$ cat src/rtl/cpu_pkg.sv
// Shared CPU definitions: ALU control encoding, HI/LO engine states and
// result constants used by the ALU and the multiply/divide unit.
package cpu_pkg;

  localparam int unsigned XLEN   = 32;
  localparam int unsigned ITER_W = 5;

  // Index of the final shift-add / restoring iteration.
  localparam logic [ITER_W-1:0] ITER_LAST = ITER_W'(XLEN - 1);

  // Quotient produced by a divide by zero.
  localparam logic [XLEN-1:0] DIV0_QUOTIENT = 32'hFFFF_FFFF;

  // ALU control codes that address the HI/LO engine.
  typedef enum logic [4:0] {
    CTRL_MULT  = 5'b10000,
    CTRL_MULTU = 5'b10001,
    CTRL_DIV   = 5'b10010,
    CTRL_DIVU  = 5'b10011,
    CTRL_MTLO  = 5'b10101,
    CTRL_MTHI  = 5'b10110
  } control_t;

  typedef enum logic [1:0] {
    ST_IDLE = 2'd0,
    ST_MUL  = 2'd1,
    ST_DIV  = 2'd2,
    ST_FIX  = 2'd3
  } hilo_state_t;

  // Magnitude of a value when it is treated as signed, raw value otherwise.
  function automatic logic [XLEN-1:0] mag32(input logic [XLEN-1:0] v, input logic is_signed);
    return (is_signed && v[XLEN-1]) ? (~v + XLEN'(1)) : v;
  endfunction

endpackage

$ cat src/rtl/hilo_divider_core.sv
// Restoring divider datapath: one quotient bit per enabled step, MSB first.
// The step count is owned by the instantiating FSM.
module hilo_divider_core
  import cpu_pkg::*;
(
  input  logic            clk,
  input  logic            i_rst,
  input  logic            i_load,
  input  logic            i_step,
  input  logic [XLEN-1:0] i_dividend,
  input  logic [XLEN-1:0] i_divisor,
  output logic [XLEN-1:0] o_quotient,
  output logic [XLEN-1:0] o_remainder
);

  logic [XLEN-1:0] r_rem;
  logic [XLEN-1:0] r_quo;
  logic [XLEN-1:0] r_dvs;
  logic [XLEN:0]   w_shift;
  logic [XLEN-1:0] w_diff;
  logic            w_fits;

  // Partial remainder with the next dividend bit shifted in. A set carry bit
  // means the trial value exceeds any 32-bit divisor, so it always fits.
  assign w_shift = {r_rem, r_quo[XLEN-1]};
  assign w_fits  = w_shift[XLEN] | (w_shift[XLEN-1:0] >= r_dvs);
  assign w_diff  = w_shift[XLEN-1:0] - r_dvs;

  // Load operands, then one trial subtract per step.
  always_ff @(posedge clk or posedge i_rst) begin
    if (i_rst) begin
      r_rem <= '0;
      r_quo <= '0;
      r_dvs <= '0;
    end else if (i_load) begin
      r_rem <= '0;
      r_quo <= i_dividend;
      r_dvs <= i_divisor;
    end else if (i_step) begin
      r_rem <= w_fits ? w_diff : w_shift[XLEN-1:0];
      r_quo <= {r_quo[XLEN-2:0], w_fits};
    end
  end

  assign o_quotient  = r_quo;
  assign o_remainder = r_rem;

endmodule

$ cat src/rtl/hilo_muldiv_unit.sv
// HI/LO multiply/divide engine. Iterative 33-cycle MULT/MULTU/DIV/DIVU,
// single-cycle MTHI/MTLO. Optional macro HILO_FAST_MULT_EN replaces the
// shift-add multiply with a single registered 32x32 multiplier.
module hilo_muldiv_unit
  import cpu_pkg::*;
(
  input  logic            clk,
  input  logic            reset,
  input  logic            start,
  input  logic [4:0]      op,
  input  logic [XLEN-1:0] a,
  input  logic [XLEN-1:0] b,
  output logic            busy,
  output logic            done,
  output logic [XLEN-1:0] hi,
  output logic [XLEN-1:0] lo
);

  hilo_state_t        r_state;
  hilo_state_t        w_state_nxt;
  logic [ITER_W-1:0]  r_iter;
  logic [2*XLEN-1:0]  r_acc;
  logic [XLEN-1:0]    r_mcand;
  logic [XLEN-1:0]    r_a_raw;
  logic               r_neg_res;
  logic               r_neg_rem;
  logic               r_div0;
  logic               r_is_div;
  logic               r_busy;
  logic               r_done;
  logic [XLEN-1:0]    r_hi;
  logic [XLEN-1:0]    r_lo;

  control_t           w_op;
  logic               w_signed_op;
  logic [XLEN-1:0]    w_mag_a;
  logic [XLEN-1:0]    w_mag_b;
  logic               w_accept_mul;
  logic               w_accept_div;
  logic               w_write_lo;
  logic               w_write_hi;
  logic               w_mul_step;
  logic               w_div_step;
  logic               w_fix;
  logic [XLEN:0]      w_sum;
  logic [2*XLEN-1:0]  w_prod;
  logic [XLEN-1:0]    w_quo_raw;
  logic [XLEN-1:0]    w_rem_raw;
  logic [XLEN-1:0]    w_quo;
  logic [XLEN-1:0]    w_rem;

  assign w_op        = control_t'(op);
  assign w_signed_op = (w_op == CTRL_MULT) || (w_op == CTRL_DIV);
  assign w_mag_a     = mag32(a, w_signed_op);
  assign w_mag_b     = mag32(b, w_signed_op);

  // State register.
  always_ff @(posedge clk or posedge reset) begin
    if (reset) r_state <= ST_IDLE;
    else       r_state <= w_state_nxt;
  end

  // Next-state and per-cycle datapath controls.
  always_comb begin
    w_state_nxt  = r_state;
    w_accept_mul = 1'b0;
    w_accept_div = 1'b0;
    w_write_lo   = 1'b0;
    w_write_hi   = 1'b0;
    w_mul_step   = 1'b0;
    w_div_step   = 1'b0;
    w_fix        = 1'b0;
    case (r_state)
      ST_IDLE: begin
        if (start) begin
          case (w_op)
            CTRL_MULT, CTRL_MULTU: begin
              w_accept_mul = 1'b1;
`ifdef HILO_FAST_MULT_EN
              w_state_nxt  = ST_FIX;
`else
              w_state_nxt  = ST_MUL;
`endif
            end
            CTRL_DIV, CTRL_DIVU: begin
              w_accept_div = 1'b1;
              w_state_nxt  = ST_DIV;
            end
            CTRL_MTLO: w_write_lo = 1'b1;
            CTRL_MTHI: w_write_hi = 1'b1;
            default: ;
          endcase
        end
      end
      ST_MUL: begin
        w_mul_step = 1'b1;
        if (r_iter == ITER_LAST) w_state_nxt = ST_FIX;
      end
      ST_DIV: begin
        w_div_step = 1'b1;
        if (r_iter == ITER_LAST) w_state_nxt = ST_FIX;
      end
      ST_FIX: begin
        w_fix       = 1'b1;
        w_state_nxt = ST_IDLE;
      end
      default: w_state_nxt = ST_IDLE;
    endcase
  end

  // One shift-add iteration: conditional add into the upper half, shift right.
  assign w_sum = {1'b0, r_acc[2*XLEN-1:XLEN]} + {1'b0, (r_acc[0] ? r_mcand : '0)};

  // Sign fix-up of the finished results.
  assign w_prod = r_neg_res ? (~r_acc + (2*XLEN)'(1)) : r_acc;
  assign w_quo  = r_div0 ? DIV0_QUOTIENT
                         : (r_neg_res ? (~w_quo_raw + XLEN'(1)) : w_quo_raw);
  assign w_rem  = r_div0 ? r_a_raw
                         : (r_neg_rem ? (~w_rem_raw + XLEN'(1)) : w_rem_raw);

`ifdef HILO_FAST_MULT_EN
  logic [2*XLEN-1:0] w_fast_prod;
  assign w_fast_prod = (2*XLEN)'(w_mag_a) * (2*XLEN)'(w_mag_b);
`endif

  hilo_divider_core u_div (
    .clk         (clk),
    .i_rst       (reset),
    .i_load      (w_accept_div),
    .i_step      (w_div_step),
    .i_dividend  (w_mag_a),
    .i_divisor   (w_mag_b),
    .o_quotient  (w_quo_raw),
    .o_remainder (w_rem_raw)
  );

  // Operand latching, iteration, HI/LO writes and handshake outputs.
  always_ff @(posedge clk or posedge reset) begin
    if (reset) begin
      r_iter    <= '0;
      r_acc     <= '0;
      r_mcand   <= '0;
      r_a_raw   <= '0;
      r_neg_res <= 1'b0;
      r_neg_rem <= 1'b0;
      r_div0    <= 1'b0;
      r_is_div  <= 1'b0;
      r_busy    <= 1'b0;
      r_done    <= 1'b0;
      r_hi      <= '0;
      r_lo      <= '0;
    end else begin
      r_done <= 1'b0;
      if (w_write_lo) begin
        r_lo   <= a;
        r_done <= 1'b1;
      end
      if (w_write_hi) begin
        r_hi   <= a;
        r_done <= 1'b1;
      end
      if (w_accept_mul) begin
        r_neg_res <= w_signed_op & (a[XLEN-1] ^ b[XLEN-1]);
        r_neg_rem <= 1'b0;
        r_div0    <= 1'b0;
        r_is_div  <= 1'b0;
        r_busy    <= 1'b1;
        r_iter    <= '0;
        r_mcand   <= w_mag_a;
`ifdef HILO_FAST_MULT_EN
        r_acc     <= w_fast_prod;
`else
        r_acc     <= {{XLEN{1'b0}}, w_mag_b};
`endif
      end
      if (w_accept_div) begin
        r_neg_res <= w_signed_op & (a[XLEN-1] ^ b[XLEN-1]);
        r_neg_rem <= w_signed_op & a[XLEN-1];
        r_div0    <= (b == '0);
        r_a_raw   <= a;
        r_is_div  <= 1'b1;
        r_busy    <= 1'b1;
        r_iter    <= '0;
      end
      if (w_mul_step) begin
        r_acc  <= {w_sum, r_acc[XLEN-1:1]};
        r_iter <= r_iter + ITER_W'(1);
      end
      if (w_div_step) begin
        r_iter <= r_iter + ITER_W'(1);
      end
      if (w_fix) begin
        r_busy <= 1'b0;
        r_done <= 1'b1;
        if (r_is_div) begin
          r_hi <= w_rem;
          r_lo <= w_quo;
        end else begin
          r_hi <= w_prod[2*XLEN-1:XLEN];
          r_lo <= w_prod[XLEN-1:0];
        end
      end
    end
  end

  assign busy = r_busy;
  assign done = r_done;
  assign hi   = r_hi;
  assign lo   = r_lo;

endmodule

$ cat config.mk
export PLATFORM = ihp-sg13g2
export DESIGN_NAME = hilo_muldiv_unit
export DESIGN_NICKNAME = d
export VERILOG_FILES = /design/src/rtl/cpu_pkg.sv /design/src/rtl/hilo_divider_core.sv /design/src/rtl/hilo_muldiv_unit.sv
export SDC_FILE = /design/constraint.sdc
export NUM_CORES = 1
export LEC_CHECK = 0
export ABC_AREA = 0
export BUFFER_PORTS_ARGS = -buffer_cell sg13g2_buf_2
export CORE_MARGIN = 22
export CORE_UTILIZATION = 40
export DETAILED_ROUTE_END_ITERATION = 10
export PLACE_DENSITY_LB_ADDON = 0.3
export SLEW_MARGIN = 40
export SYNTH_ARGS = -nofsm -noshare
export SYNTH_HDL_FRONTEND = slang
export SYNTH_SLANG_ARGS = --single-unit
export TNS_END_PERCENT = 30
$ cat constraint.sdc
create_clock -name clk -period 7.5 [get_ports clk]
set_clock_uncertainty 0.15 [all_clocks]
set_input_delay 0.375 -clock clk [delete_from_list [all_inputs] [get_ports clk]]
set_output_delay 0.375 -clock clk [all_outputs]
set_load 0.05 [all_outputs]
# == Word level (Yosys, flattened, before mapping) ==
# Index checks and enable logic that the tools add are counted.
# word_totals
regBits,301
out_inout_bits,66
elab_cells,119
inputBits,72
# op_classes
add_sub_neg,8
bitwise_logic,9
n_reduce_logical,16
order_cmp,1
muxes,56
n_eq_ne,13
# ops
cell,count
$mux W32,18
$mux W64,3
$add A32 B1 Y32 const B,4
$not A32 Y32,4
$add A64 B1 Y64 const B,1
$not A64 Y64,1
$eq A5 B5 Y1 const B,7
$add A32 B32 Y33,1
$ge A32 B32 Y1,1
$logic_not A32 Y1,1
$sub A32 B32 Y32,1
$mux W1,27
$mux W5,4
$reduce_bool A2 Y1,5
$pmux W2 S3,1
$reduce_or A2 Y1,3
$add A5 B1 Y5 const B,1
$eq A2 B2 Y1 const B,2
$mux W2,2
$pmux W2 S2,1
$reduce_bool A4 Y1,1
$ne A3 B1 Y1 const B,1
$reduce_and A3 Y1,1
$reduce_bool A3 Y1,1
9 further kinds,11

# == Depth between registers and ports, before layout ==
# Gate-level depths: netlist of the first run.
# logic_depth
depth_word,9
mapped_depth,24
depth_no_buf,16

# == Hierarchy ==
# Synthesis of the first run repeated with hierarchy kept, for this count alone.
# hier_totals
cells_unflattened,3096
hier_area_um2,42363.3
# modules_own_cells
module,cells_per_inst,instances,area_per_inst_um2,seq_area_each_um2
hilo_muldiv_unit,2210,1,29967.6,10042.7
hilo_divider_core,886,1,12395.6,4702.9

# == Worst setup path before layout of the first run ==
# No wires, ideal clock.
# synth_timing
path_kind,flip-flop to flip-flop
startpoint,register r_acc[2]
endpoint,"register r_hi[30], in the netlist hi[30]"
stages_incl_launch_ff,24
synth_period_minus_slack_ns,3.194
required_time_ns,7.232
path_buffers,7
path_slack_ns,4.306
t_arrival_ns,2.926
setup_time_ns,0.118
cell_sequence,dfrbpq_1 > buf_4 > or3_1 > buf_4 > nor4_2 > nand4_1 > or4_1 > or4_1 > or4_1 > or4_1 > or2_1 > buf_4 > or3_1 > buf_2 > or4_1 > buf_4 > or4_1 > buf_2 > or3_1 > buf_2 > o21ai_1 > xnor2_1 > nand2_1 > nand2_1
# synth_between
elab_chain_len,5
# synth_lines
item,line,rtl
start: declaration,hilo_muldiv_unit.sv:22,logic [2*XLEN-1:0] r_acc;
start signal: assignment,hilo_muldiv_unit.sv:173,"r_acc <= {{XLEN{1'b0}}, w_mag_b};"
start signal: assignment,hilo_muldiv_unit.sv:186,"r_acc <= {w_sum, r_acc[XLEN-1:1]};"
$not A64 Y64,hilo_muldiv_unit.sv:115,assign w_prod = r_neg_res ? (~r_acc + (2*XLEN)'(1)) : r_acc;
$add A64 B1 Y64,hilo_muldiv_unit.sv:115,
$mux W64,hilo_muldiv_unit.sv:115,
$mux W32,hilo_muldiv_unit.sv:195,if (r_is_div) begin
$mux W32,hilo_muldiv_unit.sv:192,if (w_fix) begin
end signal: assignment,hilo_muldiv_unit.sv:196,r_hi <= w_rem;
end signal: assignment,hilo_muldiv_unit.sv:199,r_hi <= w_prod[2*XLEN-1:XLEN];
end: declaration,hilo_muldiv_unit.sv:31,logic [XLEN-1:0] r_hi;
# No other way between the ends.
# A chain may end at the register's enable or synchronous reset.

# == Worst setup path after layout of the first run ==
# layout_timing
startpoint,"register u_div.r_quo[31], in the netlist u_div.o_quotient[31]"
endpoint,"register u_div.r_rem[6], in the netlist u_div.o_remainder[6]"
# layout_between
elab_chain_len,5
word_cells_on_any_way,6
classes_between,1 x add/sub; 1 x order compare; 3 x mux; 1 x bitwise
# layout_lines
item,line,rtl
start: declaration,hilo_divider_core.sv:17,logic [XLEN-1:0] r_quo;
start signal: assignment,hilo_divider_core.sv:37,r_quo <= i_dividend;
start signal: assignment,hilo_divider_core.sv:41,"r_quo <= {r_quo[XLEN-2:0], w_fits};"
$ge A32 B32 Y1,hilo_divider_core.sv:26,assign w_fits = w_shift[XLEN] | (w_shift[XLEN-1:0] >= r_dvs);
$or A1 B1 Y1,hilo_divider_core.sv:26,
$mux W32 (*),hilo_divider_core.sv:40,r_rem <= w_fits ? w_diff : w_shift[XLEN-1:0];
$mux W32 (*),hilo_divider_core.sv:39,end else if (i_step) begin
$mux W32 (*),hilo_divider_core.sv:35,end else if (i_load) begin
end signal: assignment,hilo_divider_core.sv:40,
end: declaration,hilo_divider_core.sv:16,logic [XLEN-1:0] r_rem;
# Mark *: on every way between the ends. The rest lies on a longest branch, timed or not. The select of a mux whose other input is x is not followed.

==> results of run 1 <==
[metrics by stage]
stage	instance area, µm²	utilization [%]	setup WS [ns]
final	41330	42.74	3.281
after global routing	41330	42.74	3.037
after CTS	41330	42.74	3.368
after detailed placement	39080	40.41	3.377
after global placement	39080	40.41	3.606
after floorplan	39070	-	1.691
[routing by layer]
layer	share of wire (%)	wire length, µm
Metal4	3.3	3293
Metal3	52	52820
Metal5	0.15	154
Metal2	44	44890
[cells in the mapped netlist (4+ instances only)]
cell | count | area (µm²)
nand3b_1 | 11 | 139.7
or3_1 | 19 | 241.3
mux2_1 | 44 | 798.3
o21ai_1 | 383 | 3475
a22oi_1 | 102 | 1107
or4_1 | 22 | 319.3
and4_1 | 4 | 58.06
buf_1 | 381 | 2765
nor3_1 | 49 | 444.5
nor4_1 | 19 | 206.8
nor2b_1 | 92 | 834.6
xnor2_1 | 152 | 2206
nand2_1 | 337 | 2446
xor2_1 | 138 | 2003
nor4_2 | 9 | 196.0
and3_1 | 6 | 76.20
and2_1 | 37 | 335.7
a221oi_1 | 80 | 1161
nand3_1 | 72 | 653.2
inv_1 | 77 | 419.1
buf_2 | 20 | 181.4
nor2_1 | 159 | 1154
nand2b_1 | 72 | 653.2
a21oi_1 | 149 | 1352
buf_4 | 12 | 174.2
or2_1 | 37 | 335.7
a21o_1 | 34 | 431.8
dfrbpq_1 | 301 | 14750
nand4_1 | 13 | 141.5
[cell type report]
class                   instances  area (µm²)
multi-input cells            2041       20790
flip-flops and latches        301       14750
repair buffers                397        3130
fillers                      5950       55380
clock buffers                  50        2246
inverters                      77       419.1
[tightest hold or removal path: cells and delay by family (launching register included)]
kind,cells,cell delay (ns)
flip-flops,1,0.17
AO/OA/AOI/OAI,1,0.04
AND/OR/NAND/NOR,1,0.04
[worst max path at each step]
stage | startpoint | endpoint | depth (start not counted)
floorplan | reset | busy$_DFFE_PP0P_ | 1
global placement | u_div.o_quotient[31]$_DFFE_PP0P_ | u_div.o_remainder[6]$_DFFE_PP0P_ | 19
detailed placement | u_div.o_quotient[31]$_DFFE_PP0P_ | u_div.o_remainder[6]$_DFFE_PP0P_ | 19
CTS | u_div.o_quotient[31]$_DFFE_PP0P_ | u_div.o_remainder[6]$_DFFE_PP0P_ | 19
global route | u_div.o_quotient[31]$_DFFE_PP0P_ | u_div.o_remainder[6]$_DFFE_PP0P_ | 19
finish | u_div.o_quotient[31]$_DFFE_PP0P_ | u_div.o_remainder[6]$_DFFE_PP0P_ | 19
[cells by family after synthesis]
kind of cell	after synthesis	share of synthesized area, %
compound gates	749	19.30
xor+xnor	290	10.77
buf+inv	490	9.061
flops	301	37.74
mux	44	2.043
simple gates	958	21.08
[flip-flops by register name (all words and copies together), names as in the netlist, 2 cells and up]
register and flops:
hi 32, lo 32, r_a_raw 32, r_acc 64, r_iter 5, r_mcand 32, r_state 2, u_div.o_quotient 32
u_div.o_remainder 32, u_div.r_dvs 32
[power by group through the flow]
stage | Combinational [mW] | Sequential [mW] | Clock, mW
6_report | 3.32 | 3.73 | 1.48
5_1_grt | 3.61 | 3.80 | 1.53
4_1_cts | 3.28 | 3.72 | 1.48
3_5_place_dp | 3.26 | 3.73 | 0
3_3_place_gp | 3.21 | 3.71 | 0
2_1_floorplan | 2.57 | 3.60 | 0
==> flow_summary_export.csv, run 1 <==
group,metric,value,unit
outcome,status,"finished, final reports clean",
power,p_sw_share,36.70,%
cells_and_area,final_net_count,2937,
critical_path,cp_cell_sequence,"nor2b_1 -> a221oi_1 -> nand4_1 -> a21oi_1 -> nor4_1 -> a221oi_1 -> a221oi_1 -> a221oi_1 -> o21ai_1 -> a21o_1 -> nand3_1 -> a221oi_1 -> o21ai_1 -> buf_1 -> buf_1 -> buf_1 -> nand3_1 -> xor2_1 -> o21ai_1",
grt,grt_busiest_layer,"Metal2",
critical_path,endpoint_kind,"flip-flop",
clocking,htreeDepth,3,
clocking,cts_setup_buffers,0,
critical_path,cp_slowest_stage_delay,0.40,ns
floorplan,fp.dieH,356.5,µm
clocking,path_clk_slew,0.02,ns
clocking,cts_resized,0,
detailed_routing,drc,0,
logic_synthesis,seq_area_frac_synth,37.74,%
grt,metal2_usage,21.22,%
cells_and_area,final_common_cell,"o21ai_1",
power,power,8.531,mW
clocking,clk_latency,0.28,ns
worst_hold_path,hold_end,"u_div.r_dvs[26]$_DFFE_PP0P_",
clocking,ctsHoldBuffers,0,
logic_synthesis,synth_seq_cells,301,
sta,setup_tns,0,ns
cells_and_area,diodes,0,
logic_synthesis,synth_fp_nets,2904,
logic_synthesis,postSynthAreaPerCell,13.80,µm²
power,pwr-share-comb,38.9,%
detailed_routing,drt_first_pass_iters,5,
power,p_sw,3.131,mW
power,cellLeakagePower,3668,nW
grt,metal3_usage,19.14,%
sta,fin_hold_ws,0.1357,ns
sta,final_max_slew_viol_count,0,
cells_and_area,drive_gt1_share,6.874,%
logic_synthesis,ys.warnings.count,1,
power,internal-power,5.396,mW
clocking,clk_path_buf_depth,3,
grt,grt_use_total,10.08,%
floorplan,taps,0,
critical_path,worst_path_most_repeated_cell,"a221oi_1",
detailed_routing,first_iter_violations,1219,
worst_hold_path,hold_start,"u_div.r_dvs[26]$_DFFE_PP0P_",
grt,grt_pass1_wl,148000,µm
sta,period_share,56.26,%
power,peakVddDrop,4.471,mV
power,clock_power_share,17.3,%
grt,antenna_found_initial,0,
sta,slew_headroom,76.89,%
critical_path,reg2reg_slack,3.28,ns
critical_path,path_buf_inv,3,
critical_path,worst-path-max-fanout,7,
critical_path,cp.required,7.50,ns
floorplan,ios,138,
logic_synthesis,ys_types,30,
clocking,cts_sinks,301,
sta,setup_violations,0,
worst_hold_path,hold_depth,2,
critical_path,critPathTopFamily,"compound AO/OA/AOI/OAI gates",
logic_synthesis,syn_area,39070,µm²
sta,max_freq,0.2370,GHz
clocking,tritoncts,"built",
critical_path,worstSetupStartpointType,"flip-flop",
floorplan,core-area,96710,µm²
floorplan,start_util,40.40,%
detailed_routing,vias,19860,
grt,gr-total-overflow,0,
placement,place_congestion,0.5474,
sta,hold_violations,0,
logic_synthesis,syn_inst,2832,
critical_path,cp_data_arrival_time,4.21,ns
power,power.share.sequential,43.7,%
grt,grt_use_metal4,0.04651,%
floorplan,die_area,127100,µm²
critical_path,r2r-start,"u_div.o_quotient[31]$_DFFE_PP0P_",
cells_and_area,layoutNonFillerInstCount,2866,
sta,period_needed,4.220,ns
logic_synthesis,ys.flop_type,"dfrbpq_1",
floorplan,die_x,356.5,µm
critical_path,regToRegEndpoint,"u_div.o_remainder[6]$_DFFE_PP0P_",
detailed_routing,vias_per_cell,6.930,
floorplan,fp-row-count,82,
critical_path,crit_slowest_cell,"a221oi_1",
sta,drv_fanout,0,
run,maxCapViolCount,0,
sta,tightest_slew,0.5794,ns
placement,placed_cells,2816,
detailed_routing,avgRoutedWirePerCell,35.30,µm
sta,rsz0062_at_grt,"no",
power,powerDensity,206.4,nW/µm²
detailed_routing,finalWirelength,101200,µm
clocking,numCtsBuffers,47,
worst_hold_path,min-delay-path-class,"flip-flop to flip-flop",
detailed_routing,ant_nets,0,
grt,grt_max_degree,9,
placement,numPortBuffers,137,
critical_path,critPathKind,"flip-flop to flip-flop",
cells_and_area,mostFrequentLayoutCells,"o21ai_1 (383), nand2_1 (337), dfrbpq_1 (301)",
critical_path,r2r_cells,19,
clocking,cts-root-buf,"buf_16",
cells_and_area,syn2layout_area_growth,5.772,%
placement,hpwl,82460,µm
grt,grt_pass1_vias,19615,
No activity file was read; power rests on OpenSTA's default activity.
==> run 2: changes to the inputs <==
==> constraint.sdc (replaced) <==
create_clock -name clk -period 4.15 [get_ports clk]
set_clock_uncertainty 0.15 [all_clocks]
set_input_delay 0.2075 -clock clk [delete_from_list [all_inputs] [get_ports clk]]
set_output_delay 0.2075 -clock clk [all_outputs]
set_load 0.05 [all_outputs]
==> run 2 against run 1 <==
Sequential share of layout area is 0.30 points lower; clock-buffer cell count stayed put; core utilization grew 0.36 points; global-route usage grew 0.19 points; cell count is 0.91% higher; first-iteration DRC count is 18% higher; design area increased by 0.85%; routed wire length grew 1.4%; largest cell class unchanged; largest power group unchanged.
==> flow_summary_export.csv, run 2 (synthesis results as in run 1) <==
group,metric,value,unit
worst_hold_path,hold_end,"r_a_raw[27]$_DFFE_PP0P_",
critical_path,worst-path-max-fanout,8,
critical_path,crit_slowest_cell,"o21ai_1",
outcome,status,"finished, final reports clean",
sta,max_freq,0.2627,GHz
floorplan,die_area,127100,µm²
power,clock_power_share,17.3,%
cells_and_area,mostFrequentLayoutCells,"o21ai_1 (383), nand2_1 (337), dfrbpq_1 (301)",
run,maxCapViolCount,0,
sta,rsz0062_at_grt,"no",
critical_path,r2r-start,"u_div.r_dvs[1]$_DFFE_PP0P_",
floorplan,fp.dieH,356.5,µm
power,internal-power,9.765,mW
sta,period_share,91.74,%
grt,antenna_found_initial,1,
sta,drv_fanout,0,
clocking,numCtsBuffers,47,
floorplan,taps,0,
cells_and_area,diodes,0,
power,p_sw,5.668,mW
floorplan,core-area,96710,µm²
cells_and_area,fill_cells,5920,
detailed_routing,finalWirelength,102600,µm
clocking,clk_path_buf_depth,3,
clocking,cts-root-buf,"buf_16",
critical_path,critPathTopFamily,"compound AO/OA/AOI/OAI gates",
sta,setup_tns,0,ns
critical_path,worstSetupStartpointType,"flip-flop",
critical_path,cp_slowest_stage_delay,0.43,ns
grt,grt_use_total,10.27,%
clocking,htreeDepth,3,
critical_path,reg2reg_slack,0.34,ns
grt,grt_pass1_wl,150000,µm
power,cellLeakagePower,3654,nW
placement,place_congestion,0.5582,
cells_and_area,drive_gt1_share,6.881,%
placement,numPortBuffers,137,
floorplan,die_x,356.5,µm
worst_hold_path,hold_start,"a[27]",
detailed_routing,vias_per_cell,6.957,
grt,grt_pass1_vias,19883,
critical_path,r2r_cells,17,
detailed_routing,drt_first_pass_iters,5,
clocking,cts_resized,0,
cells_and_area,regMostFlops,"r_acc",
detailed_routing,ant_nets,0,
sta,setup_violations,0,
placement,hpwl,84110,µm
detailed_routing,drc,0,
sta,period_needed,3.807,ns
power,peakVddDrop,11.19,mV
cells_and_area,largest_reg_flops,64,
power,power.share.sequential,43.6,%
critical_path,cp_data_arrival_time,3.81,ns
critical_path,worst_path_most_repeated_cell,"a221oi_1",
clocking,tritoncts,"built",
sta,final_max_slew_viol_count,0,
detailed_routing,vias,20119,
clocking,cts_sinks,301,
sta,hold_violations,0,
critical_path,cp.required,4.15,ns
floorplan,start_util,40.40,%
clocking,clk_latency,0.28,ns
sta,tightest_slew,1.184,ns
placement,place_ws,0.3973,ns
sta,finalWorstSetupSlack,0.3428,ns
cells_and_area,finish.utilization,43.10,%
cells_and_area,final-seq-area,14750,µm²
worst_hold_path,min-delay-path-class,"input pin to flip-flop",
power,p_sw_share,36.72,%
detailed_routing,avgRoutedWirePerCell,35.48,µm
grt,gr-total-overflow,0,
cells_and_area,multi_input_area,20790,µm²
floorplan,ios,138,
floorplan,fp-row-count,82,
critical_path,regToRegEndpoint,"u_div.o_remainder[6]$_DFFE_PP0P_",
critical_path,cp_cell_sequence,"nor2b_1 -> a221oi_1 -> nand4_1 -> a21oi_1 -> nor4_1 -> a221oi_1 -> a221oi_1 -> a221oi_1 -> o21ai_1 -> a21o_1 -> nand3_1 -> a221oi_1 -> o21ai_1 -> buf_1 -> nand3_1 -> xor2_1 -> o21ai_1",
critical_path,endpoint_kind,"flip-flop",
sta,slew_headroom,52.77,%
cells_and_area,final_common_cell,"o21ai_1",
cells_and_area,syn2layout_area_growth,6.673,%
detailed_routing,first_iter_violations,1442,
critical_path,path_buf_inv,1,
cells_and_area,final_net_count,2963,
worst_hold_path,hold_depth,2,
critical_path,critPathKind,"flip-flop to flip-flop",
clocking,path_clk_slew,0.03,ns
power,pwr-share-comb,39.1,%
grt,grt_max_degree,9,
power,powerDensity,370.3,nW/µm²
[run 2: cell types whose count changed in the layout (fill, tap and decap cells not counted)]
cell and change:
inv_2 +1, inv_1 -1, dlygate4sd3_1 +16, buf_8 +1
buf_1 +9
[run 2: what timing repair did]
| action | 4_1_cts | 5_1_grt |
|---|---|---|
| hold buffers | 16 | 0 |
| endpoints found under the setup margin | 0 | 0 |
| hold endpoints to repair | 20 | 0 |
| setup buffers | 0 | 0 |
[run 2: power groups by stage]
stage / sequential (mW) / combinational [mW] / clock, mW
after CTS: 6.70 / 5.97 / 2.65
after global placement: 6.68 / 5.85 / 0
final: 6.73 / 6.04 / 2.67
after detailed placement: 6.72 / 5.94 / 0
after global routing: 6.84 / 6.58 / 2.76
after floorplan: 6.46 / 4.64 / 0
[run 2: worst max path at each step]
stage / slack [ns] / startpoint / end / cells past startpoint
floorplan: 0.96 / r_acc[2]$_DFFE_PP0P_ / hi[30]$_DFFE_PP0P_ / 23
global placement: 0.47 / u_div.o_remainder[15]$_DFFE_PP0P_ / u_div.o_remainder[7]$_DFFE_PP0P_ / 17
detailed placement: 0.40 / u_div.r_dvs[1]$_DFFE_PP0P_ / u_div.o_remainder[6]$_DFFE_PP0P_ / 17
CTS: 0.39 / u_div.r_dvs[1]$_DFFE_PP0P_ / u_div.o_remainder[6]$_DFFE_PP0P_ / 17
global route: 0.04 / u_div.o_remainder[15]$_DFFE_PP0P_ / u_div.o_remainder[6]$_DFFE_PP0P_ / 17
finish: 0.34 / u_div.r_dvs[1]$_DFFE_PP0P_ / u_div.o_remainder[6]$_DFFE_PP0P_ / 17
[run 2: area by class of cell]
class | instances | area share [%]
Timing Repair Buffer | 423 | 8.349
Sequential cell | 301 | 35.38
Multi-Input combinational cell | 2041 | 49.87
Clock buffer | 50 | 5.389
Inverter | 77 | 1.010
[run 2: per-layer routing]
layer / track usage [%] / vias up / wire length [µm]
Metal5: 0.1231 / - / 494
Metal2: 22.35 / 9542 / 46300
Metal4: 0.1163 / 23 / 4016
Metal1: - / 9864 / -
Metal3: 18.76 / 690 / 51790
[run 2: through the flow]
stage | power [mW] | hold slack (ns) | std cells | cell area (µm²)
2_1_floorplan | 11.10 | 0.1103 | 2832 | 39070
3_3_place_gp | 12.53 | 0.1234 | 2826 | 39170
3_5_place_dp | 12.66 | 0.1290 | 2826 | 39170
4_1_cts | 15.32 | 0.0003062 | 2892 | 41680
5_1_grt | 16.18 | 0.003585 | 2892 | 41680
6_report | 15.44 | 0.05215 | 2892 | 41680
